`src/rtl/pipelined_cla_adder_if.sv`:
```
`default_nettype none
// ============================================================================
//  Module   : pipelined_cla_adder_if
//  Purpose  : Operand/result handshake bundle for pipelined_cla_adder.
//             master = operand source / result sink, slave = the adder.
//  Revision : 1.0  initial release
// ============================================================================
interface pipelined_cla_adder_if #(
   parameter int WIDTH = 32
);
   logic             in_valid;
   logic             in_ready;
   logic [WIDTH-1:0] a;
   logic [WIDTH-1:0] b;
   logic             c_in;
   logic             sub;
   logic             out_valid;
   logic             out_ready;
   logic [WIDTH-1:0] sum;
   logic             c_out;
   logic [3:0]       flags;

   modport master (
      output in_valid, a, b, c_in, sub, out_ready,
      input  in_ready, out_valid, sum, c_out, flags
   );

   modport slave (
      input  in_valid, a, b, c_in, sub, out_ready,
      output in_ready, out_valid, sum, c_out, flags
   );
endinterface
`default_nettype wire

```
`src/rtl/pipelined_cla_adder.sv`:
```
`default_nettype none
// ============================================================================
//  Module   : pipelined_cla_adder
//  Purpose  : Pipelined 4-bit-group carry-lookahead adder/subtractor with a
//             valid/ready handshake and full-pipeline stall on backpressure.
//             WIDTH must be a multiple of 4 and (WIDTH/4) divisible by STAGES.
//             Optional NZCV flags: define CLA_ADDER_FLAGS_EN.
//  Revision : 1.0  initial release
// ============================================================================
module pipelined_cla_adder #(
   parameter int WIDTH  = 32,
   parameter int STAGES = 2
) (
   input  logic                clk,
   input  logic                reset,
   pipelined_cla_adder_if.slave bus
);
   localparam int GPS   = (WIDTH / 4) / STAGES;  // groups per stage
   localparam int SBITS = GPS * 4;               // bits resolved per stage

   logic stall;
   logic advance;

   // One 4-bit lookahead group: returns {c4, sum[3:0]}
   function automatic logic [4:0] cla4(input logic [3:0] x, input logic [3:0] y,
                                       input logic c0);
      logic [3:0] p, g;
      logic       c1, c2, c3, c4;
      p  = x ^ y;
      g  = x & y;
      c1 = g[0] | (p[0] & c0);
      c2 = g[1] | (p[1] & g[0]) | (p[1] & p[0] & c0);
      c3 = g[2] | (p[2] & g[1]) | (p[2] & p[1] & g[0]) | (p[2] & p[1] & p[0] & c0);
      c4 = g[3] | (p[3] & g[2]) | (p[3] & p[2] & g[1]) | (p[3] & p[2] & p[1] & g[0])
         | (&p & c0);
      return {c4, p ^ {c3, c2, c1, c0}};
   endfunction

   for (genvar k = 0; k < STAGES; k++) begin : g_stage
      localparam int LO = k * SBITS;   // first bit resolved here
      localparam int HI = LO + SBITS;  // bits [HI-1:0] are complete after this stage

      logic              v_in;
      logic              c_in_s;
      logic [WIDTH-1:LO] a_in;
      logic [WIDTH-1:LO] b_in;
      logic [HI-1:LO]    grp_sum;
      logic              v_d, v_q;
      logic              c_d, c_q;
      logic [HI-1:0]     s_d, s_q;

      if (k == 0) begin : g_src
         // First stage takes operands straight from the port; b inverted for subtract
         assign v_in   = bus.in_valid & bus.in_ready;
         assign c_in_s = bus.c_in;
         assign a_in   = bus.a;
         assign b_in   = bus.sub ? ~bus.b : bus.b;
         assign s_d    = grp_sum;
      end else begin : g_src
         // Later stages continue from the previous stage's registers
         assign v_in   = g_stage[k-1].v_q;
         assign c_in_s = g_stage[k-1].c_q;
         assign a_in   = g_stage[k-1].g_hold.a_q;
         assign b_in   = g_stage[k-1].g_hold.b_q;
         assign s_d    = {grp_sum, g_stage[k-1].s_q};
      end

      // Lookahead over this stage's groups, group carries chained in-stage
      always_comb begin : p_cla
         logic       c;
         logic [4:0] r;
         c       = c_in_s;
         r       = '0;
         grp_sum = '0;
         for (int j = 0; j < GPS; j++) begin
            r = cla4(a_in[LO+4*j +: 4], b_in[LO+4*j +: 4], c);
            grp_sum[LO+4*j +: 4] = r[3:0];
            c = r[4];
         end
         c_d = c;
         v_d = v_in;
      end

      // Stage valid, carry and partial sum; hold while stalled
      always_ff @(posedge clk) begin
         if (reset) begin
            v_q <= 1'b0;
            c_q <= 1'b0;
            s_q <= '0;
         end else if (advance) begin
            v_q <= v_d;
            c_q <= c_d;
            s_q <= s_d;
         end
      end

      if (k < STAGES - 1) begin : g_hold
         logic [WIDTH-1:HI] a_d, a_q;
         logic [WIDTH-1:HI] b_d, b_q;
         assign a_d = a_in[WIDTH-1:HI];
         assign b_d = b_in[WIDTH-1:HI];

         // Operand bits not yet consumed travel with their partial sum
         always_ff @(posedge clk) begin
            if (reset) begin
               a_q <= '0;
               b_q <= '0;
            end else if (advance) begin
               a_q <= a_d;
               b_q <= b_d;
            end
         end
      end

`ifdef CLA_ADDER_FLAGS_EN
      if (k == STAGES - 1) begin : g_flags
         logic [3:0] flags_d, flags_q;

         // NZCV; carry into the MSB recovered as a ^ b_eff ^ sum at bit WIDTH-1
         always_comb begin
            flags_d = {s_d[WIDTH-1], ~|s_d, c_d,
                       a_in[WIDTH-1] ^ b_in[WIDTH-1] ^ s_d[WIDTH-1] ^ c_d};
         end

         // Flags registered alongside the final sum
         always_ff @(posedge clk) begin
            if (reset) begin
               flags_q <= 4'b0000;
            end else if (advance) begin
               flags_q <= flags_d;
            end
         end
      end
`endif
   end

   assign stall         = g_stage[STAGES-1].v_q & ~bus.out_ready;
   assign advance       = ~stall;
   assign bus.in_ready  = ~stall;
   assign bus.out_valid = g_stage[STAGES-1].v_q;
   assign bus.sum       = g_stage[STAGES-1].s_q;
   assign bus.c_out     = g_stage[STAGES-1].c_q;
`ifdef CLA_ADDER_FLAGS_EN
   assign bus.flags     = g_stage[STAGES-1].g_flags.flags_q;
`else
   assign bus.flags     = 4'b0000;
`endif
endmodule
`default_nettype wire

```
`src/flat_wrapper.sv`:
```
// flat-port wrapper written by rule: the top's interface ports become plain ports
module pipelined_cla_adder_flat 
#(
   parameter int WIDTH  = 32,
   parameter int STAGES = 2
)
  (clk, reset, bus_in_valid, bus_a, bus_b, bus_c_in, bus_sub, bus_out_ready, bus_in_ready, bus_out_valid, bus_sum, bus_c_out, bus_flags);
  pipelined_cla_adder_if #(.WIDTH(WIDTH)) bus_i ();
  input  logic clk;
  input  logic reset;
  input wire logic [$bits(bus_i.in_valid)-1:0] bus_in_valid;
  input wire logic [$bits(bus_i.a)-1:0] bus_a;
  input wire logic [$bits(bus_i.b)-1:0] bus_b;
  input wire logic [$bits(bus_i.c_in)-1:0] bus_c_in;
  input wire logic [$bits(bus_i.sub)-1:0] bus_sub;
  input wire logic [$bits(bus_i.out_ready)-1:0] bus_out_ready;
  output wire logic [$bits(bus_i.in_ready)-1:0] bus_in_ready;
  output wire logic [$bits(bus_i.out_valid)-1:0] bus_out_valid;
  output wire logic [$bits(bus_i.sum)-1:0] bus_sum;
  output wire logic [$bits(bus_i.c_out)-1:0] bus_c_out;
  output wire logic [$bits(bus_i.flags)-1:0] bus_flags;
  assign bus_i.in_valid = bus_in_valid;
  assign bus_i.a = bus_a;
  assign bus_i.b = bus_b;
  assign bus_i.c_in = bus_c_in;
  assign bus_i.sub = bus_sub;
  assign bus_i.out_ready = bus_out_ready;
  assign bus_in_ready = bus_i.in_ready;
  assign bus_out_valid = bus_i.out_valid;
  assign bus_sum = bus_i.sum;
  assign bus_c_out = bus_i.c_out;
  assign bus_flags = bus_i.flags;
  pipelined_cla_adder #(.WIDTH(WIDTH), .STAGES(STAGES)) u_core (.clk(clk), .reset(reset), .bus(bus_i));
endmodule
```
`config.mk`:
```
export PLATFORM = ihp-sg13g2
export DESIGN_NAME = pipelined_cla_adder_flat
export DESIGN_NICKNAME = d
export VERILOG_FILES = /design/src/rtl/pipelined_cla_adder_if.sv /design/src/rtl/pipelined_cla_adder.sv /design/src/flat_wrapper.sv
export SDC_FILE = /design/constraint.sdc
export NUM_CORES = 1
export LEC_CHECK = 0
export BUFFER_PORTS_ARGS = -buffer_cell sg13g2_buf_4
export CORE_MARGIN = 24
export CORE_UTILIZATION = 45
export DETAILED_ROUTE_END_ITERATION = 7
export PLACE_DENSITY = 0.67
export SLEW_MARGIN = 15
export SYNTH_ARGS = -nofsm -noshare
export SYNTH_HDL_FRONTEND = slang
export SYNTH_SLANG_ARGS = --single-unit
```
`constraint.sdc`:
```
create_clock -name clk -period 2.6 [get_ports clk]
set_input_delay 0.13 -clock clk [delete_from_list [all_inputs] [get_ports clk]]
set_output_delay 0.13 -clock clk [all_outputs]
set_load 0.02 [all_outputs]
```
==> results of run 1 <==
-- flip-flops by register name, indices dropped and copies added, names as in the netlist --
name,cells
u_core.g_stage.g_hold.b_q,16
u_core.bus.sum,32
u_core.g_stage.s_q,16
u_core.g_stage.v_q,1
u_core.bus.out_valid,1
u_core.bus.c_out,1
u_core.g_stage.g_hold.a_q,16
u_core.g_stage.c_q,1
-- worst min path at each step --
stage	end	slack (ns)	cells after the start
6_report	u_core.g_stage[0].g_hold.a_q[28]	0.02	3
4_1_cts	u_core.g_stage[0].g_hold.a_q[21]	0.004	3
3_3_place_gp	u_core.bus.sum[15]	0.27	2
2_1_floorplan	u_core.g_stage[0].g_hold.a_q[16]	0.24	2
5_1_grt	u_core.g_stage[0].g_hold.a_q[21]	0.003	3
3_5_place_dp	u_core.bus.sum[15]	0.28	2
-- critical path, cell delays in order (launching register included) --
cell,delay (ns)
dfrbpq_1,0.22
a221oi_1,0.19
o21ai_1,0.18
nand4_1,0.08
nand3_1,0.15
a221oi_1,0.25
o21ai_1,0.11
a21oi_1,0.15
a21o_1,0.19
a221oi_1,0.06
nor3_1,0.24
xnor2_1,0.15
nand2_1,0.09
a21oi_1,0.08
-- power groups by stage --
stage	clock (mW)	sequential [mW]	combinational, mW
after global routing	1.44	2.01	0.692
after global placement	0	2.00	0.603
after CTS	1.38	2.00	0.622
after detailed placement	0	2.01	0.614
final	1.36	1.99	0.619
after floorplan	0	2.01	0.389
-- per-layer routing --
| layer | track usage (%) | vias up | part of all wire, % |
|---|---|---|---|
| Metal1 | - | 2800 | - |
| Metal3 | 10.8 | 73 | 43 |
| Metal4 | 0 | 0 | 1.5 |
| Metal5 | 0 | - | 0 |
| Metal2 | 18.0 | 2163 | 56 |
-- Yosys cell counts (all sizes together) --
| master | n | area [µm²] |
|---|---|---|
| nand4 | 5 | 54.4 |
| buf | 55 | 455 |
| or3 | 6 | 76.2 |
| nor2b | 10 | 98.0 |
| a21oi | 77 | 704 |
| nor2 | 101 | 737 |
| nor3 | 37 | 336 |
| nor4 | 6 | 65.3 |
| xnor2 | 53 | 769 |
| or4 | 1 | 14.5 |
| a22oi | 9 | 97.6 |
| nand2 | 123 | 896 |
| a21o | 7 | 88.9 |
| tiehi | 1 | 7.26 |
| o21ai | 40 | 363 |
| dfrbpq | 84 | 4120 |
| or2 | 12 | 109 |
| a221oi | 8 | 116 |
| nand2b | 7 | 63.5 |
| inv | 21 | 114 |
| tielo | 1 | 7.26 |
| and2 | 10 | 90.7 |
| nand3 | 13 | 118 |
| and3 | 3 | 38.1 |
| xor2 | 38 | 552 |
| nand3b | 1 | 12.7 |
-- area by class of cell --
type / count / area (µm²)
clock buffer: 17 / 749
clock inverter: 12 / 65.3
fill: 1153 / 8480
inverter: 21 / 114
multi-input combinational: 567 / 5400
sequential: 84 / 4120
tie: 88 / 639
timing repair buffer: 157 / 1950
-- cells by family after synthesis --
family,share of synthesized area [%]
AO/OA/AOI/OAI,13.6
flip-flops,40.7
other,0.144
XOR/XNOR,13.1
buffers and inverters,5.64
AND/OR/NAND/NOR,26.8
-- per-stage QoR --
stage	power [mW]	instances
after global placement	2.61	911
after global routing	4.14	946
final	3.97	946
after CTS	4.00	946
after detailed placement	2.62	911
after floorplan	2.40	815
==> flow_summary.toml, run 1 <==
[run]
cap_violations = 0

[worst_hold_path]
hold_start = "bus_a[28]"
holdCritPathClass = "in2reg"

[clock_network]
cts_max_path_buffers = 2
cts-buffers-inserted = 17
postCtsSetupBuffers = 0
tritoncts = "done"
cts_hold_buf = 6
cts_root_buf = "buf_8"
ctsResizeCount = 0
insertion_delay_ns = 0.30
htree_levels = 4
clock_sinks = 84
clk_pin_slew_ns = 0.03

[yosys]
syn_inst = 729
synth.ff_latch_count = 84
yosys_warnings = 1
syn_avg_cell_area_um2 = 13.9
seq_area_frac_synth_pct = 40.7
synth_area_um2 = 10100
synth_cell_types = 33

[power]
swShare_pct = 20.4
power.switching_uw = 811
internal-power_mw = 3.16
p_seq_share_pct = 50.2
p_clk_share_pct = 34.2
ir_drop_mv = 6.10
pwr-share-comb_pct = 15.6
leakage_nw = 614
cellPowerDensity_nw_per_um2 = 304

[worst_setup_path]
worstPathArrival_ns = 2.45
critPathLaunchType = "register"
ff2ff_setup_slack_ns = 0.32
worstPathMaxFanout = 6
critPathLaunch = "u_core.g_stage[0].g_hold.b_q[17]"
r2r_start = "u_core.g_stage[0].g_hold.b_q[17]"
reg2reg_to = "u_core.bus.sum[30]"
reg2reg_depth = 13
cp-end-kind = "register"
worst_ep_required_time_ns = 2.77
cp-endpoint = "u_core.bus.sum[30]"
path_class = "reg2reg"

[layout]
area_growth_pct = 29.1
design_area_um2 = 13000
mostFrequentLayoutCells = "nand2_1 (122), buf_4 (104), nor2_1 (100)"
num-nets-final = 1006
drive_gt1_share_pct = 13.5
diodes = 0
mostFrequentLayoutCell = "nand2_1"
fin_util_pct = 60.6

[timing]
final_max_slew_viol_count = 0
drv_fanout = 1
fin_crit_ns = 2.28
worst_pin_slew_ns = 0.360
fin_setup_tns_ns = 0
fin_crit_sh_pct = 87.7
maxSlewHeadroom_pct = 85.6
grt_setup_unrepaired = "false"
finalClockSkew_ns = 0.00374
fmaxAchievable_mhz = 438
hold_viol = 0
postLayoutSetupSlackWorst_ns = 0.319
hold_slack_ns = 0.0180
setup_viol = 0

[routing]
wl_metal2_mm = 11.2
metal4WireLength_um = 302
wl_per_cell_um = 21.2
wl_metal3_mm = 8.55
drtIter0Drc = 211
drt_pre_antenna_iters = 4
drc = 0
ant_nets = 0
vias_per_cell = 5.32
drt_wl_total_mm = 20.0
via_count = 5036

[floorplanning]
dieWidth_um = 198
taps = 0
start_util_pct = 46.9
die_h_um = 198
die_area_um2 = 39100
core_area_um2 = 21500
row_count = 38
io_pins = 109

[grt]
antenna_found_initial = 0
grt_pass1_wl_mm = 32.1
grt_usage_pct = 7.01
grt_max_degree = 17
grt_pass1_vias = 5104
grt-ovfl-total = 0

[outcome]
violations = "fanout limit"
outcome = "finished, violations left"

[placed_design]
io_buffers = 104
post-place-ws_ns = 0.128
globalplace.congestion = 0.532
placed_area_um2 = 12100
dpl.hpwl_mm = 16.6
Power figures use the tool's default switching activity.
==> run 2, diff against run 1 <==
--- a/config.mk
+++ b/config.mk
@@ -6,10 +6,12 @@
 export NUM_CORES = 1
 export LEC_CHECK = 0
 export BUFFER_PORTS_ARGS = -buffer_cell sg13g2_buf_4
+export CELL_PAD_IN_SITES_DETAIL_PLACEMENT = 1
+export CELL_PAD_IN_SITES_GLOBAL_PLACEMENT = 1
 export CORE_MARGIN = 24
-export CORE_UTILIZATION = 45
+export CORE_UTILIZATION = 44
 export DETAILED_ROUTE_END_ITERATION = 7
-export PLACE_DENSITY = 0.67
+export PLACE_DENSITY_LB_ADDON = 0.1
 export SLEW_MARGIN = 15
 export SYNTH_ARGS = -nofsm -noshare
 export SYNTH_HDL_FRONTEND = slang
==> flow_summary.toml, run 2 (synthesis results as in run 1) <==
[layout]
mostFrequentLayoutCells = "nand2_1 (122), buf_4 (104), nor2_1 (100)"
largest_register_ffs = 32
mostFrequentLayoutCell = "nand2_1"
drive_gt1_share_pct = 13.4
filler_cell_count = 1563
area_growth_pct = 28.9
num-nets-final = 1005
stdcell_count = 945
diodes = 0

[floorplanning]
io_pins = 109
start_util_pct = 45.3
die_h_um = 200
taps = 0
row_count = 39
dieWidth_um = 200
core_area_um2 = 22300
die_area_um2 = 39800

[outcome]
violations = "fanout limit"
outcome = "finished, violations left"

[placed_design]
post-place-ws_ns = 0.0251
io_buffers = 104
globalplace.congestion = 0.534
dpl.hpwl_mm = 17.8
place_inst = 911

[timing]
finalClockSkew_ns = 0.00780
fmaxAchievable_mhz = 435
grt_setup_unrepaired = "false"
final_max_slew_viol_count = 0
fin_setup_tns_ns = 0
fin_crit_ns = 2.30
fin_crit_sh_pct = 88.4
setup_viol = 0
hold_slack_ns = 0.0159
postLayoutSetupSlackWorst_ns = 0.302
maxSlewHeadroom_pct = 86.0
worst_pin_slew_ns = 0.352
drv_fanout = 1
hold_viol = 0

[clock_network]
cts_max_path_buffers = 2
clock_sinks = 84
htree_levels = 4
insertion_delay_ns = 0.29
cts-buffers-inserted = 17
postCtsSetupBuffers = 0
tritoncts = "done"
clk_pin_slew_ns = 0.03
cts_root_buf = "buf_8"
ctsResizeCount = 0

[worst_setup_path]
worstPathArrival_ns = 2.46
slowest_stage = "a221oi_1"
critPathLaunchType = "register"
ff2ff_setup_slack_ns = 0.30
worst_ep_required_time_ns = 2.77
cp-end-kind = "register"
slowest_delay_ns = 0.27
crit_path_cell_trace = "a221oi_1 -> o21ai_1 -> nand4_1 -> nand3_1 -> a221oi_1 -> o21ai_1 -> a21oi_1 -> a21o_1 -> a221oi_1 -> nor3_1 -> xnor2_1 -> nand2_1 -> a21oi_1"
path_buf_inv = 0
critPathMostFrequentCell = "a221oi_1"
crit_family = "compound AO/OA/AOI/OAI gates"
worstPathMaxFanout = 6
path_class = "reg2reg"

[power]
leakage_nw = 562
swShare_pct = 20.7
p_clk_share_pct = 34.2
cellPowerDensity_nw_per_um2 = 306
internal-power_mw = 3.16
power.switching_uw = 822
p_seq_share_pct = 50.1
ir_drop_mv = 9.54
p_total_mw = 3.98
pwr-share-comb_pct = 15.8

[routing]
drt_wl_total_mm = 21.6
ant_nets = 0
vias_per_cell = 5.46
via_count = 5157
wl_per_cell_um = 22.9
drt_pre_antenna_iters = 5
drc = 0
drtIter0Drc = 294

[grt]
grt_max_degree = 17
grt_pass1_wl_mm = 34.6
grt_usage_pct = 7.40
antenna_found_initial = 0
grt_pass1_vias = 5507
grt-ovfl-total = 0

[run]
cap_violations = 0

[worst_hold_path]
holdCritPathClass = "in2reg"
-- run 2: cell types whose count changed in the layout (fill, tap and decap cells not counted), sizes merged --
cell,delta
dlygate4sd3,-1
-- run 2: worst paths after layout --
check / from / end / cells after the start
setup / recovery: u_core.g_stage[0].g_hold.b_q[17] / u_core.bus.sum[30] / 13
hold / removal: bus_a[28] / u_core.g_stage[0].g_hold.a_q[28] / 3
setup reg to reg: u_core.g_stage[0].g_hold.b_q[17] / u_core.bus.sum[30] / 13
hold reg to reg: u_core.g_stage[0].v_q / u_core.bus.out_valid / 2
-- run 2: cell type report --
| type | count | area [µm²] | area share, % |
|---|---|---|---|
| timing repair buffer | 156 | 1930 | 14.9 |
| clock buffer | 17 | 749 | 5.76 |
| multi-input combinational | 567 | 5400 | 41.5 |
| clock inverter | 12 | 65.3 | 0.502 |
| sequential | 84 | 4120 | 31.6 |
| inverter | 21 | 114 | 0.878 |
| tie | 88 | 639 | 4.91 |
-- run 2: what timing repair did --
item,CTS,global route
hold buffers,5,0
setup endpoints to repair,0,0
hold endpoints to repair,5,0
-- run 2: power groups by stage --
stage	Combinational, mW	Sequential, mW	Clock [mW]
after CTS	0.635	1.99	1.39
after floorplan	0.389	2.01	0
final	0.627	1.99	1.36
after global placement	0.604	2.00	0
after global routing	0.702	2.01	1.43
after detailed placement	0.625	2.01	0
-- run 2: routing by layer --
layer | up-vias | routed length (µm) | share of wire (%) | GRT usage [%]
Metal2 | 2281 | 12500 | 58 | 19.8
Metal4 | 4 | 283 | 1.3 | 0
Metal5 | - | 6 | 0.028 | 0
Metal1 | 2795 | - | - | -
Metal3 | 77 | 8810 | 41 | 10.8
-- run 2: stage by stage --
| stage | utilization (%) | instance area (µm²) |
|---|---|---|
| 2_1_floorplan | - | 10700 |
| 6_report | 58.4 | 13000 |
| 3_3_place_gp | 54.4 | 12100 |
| 3_5_place_dp | 54.4 | 12100 |
| 4_1_cts | 58.4 | 13000 |
| 5_1_grt | 58.4 | 13000 |
-- run 2: tightest hold or removal path, stage by stage --
cell	delay, ns
buf_4	0.06
nand2_1	0.03
a21oi_1	0.05
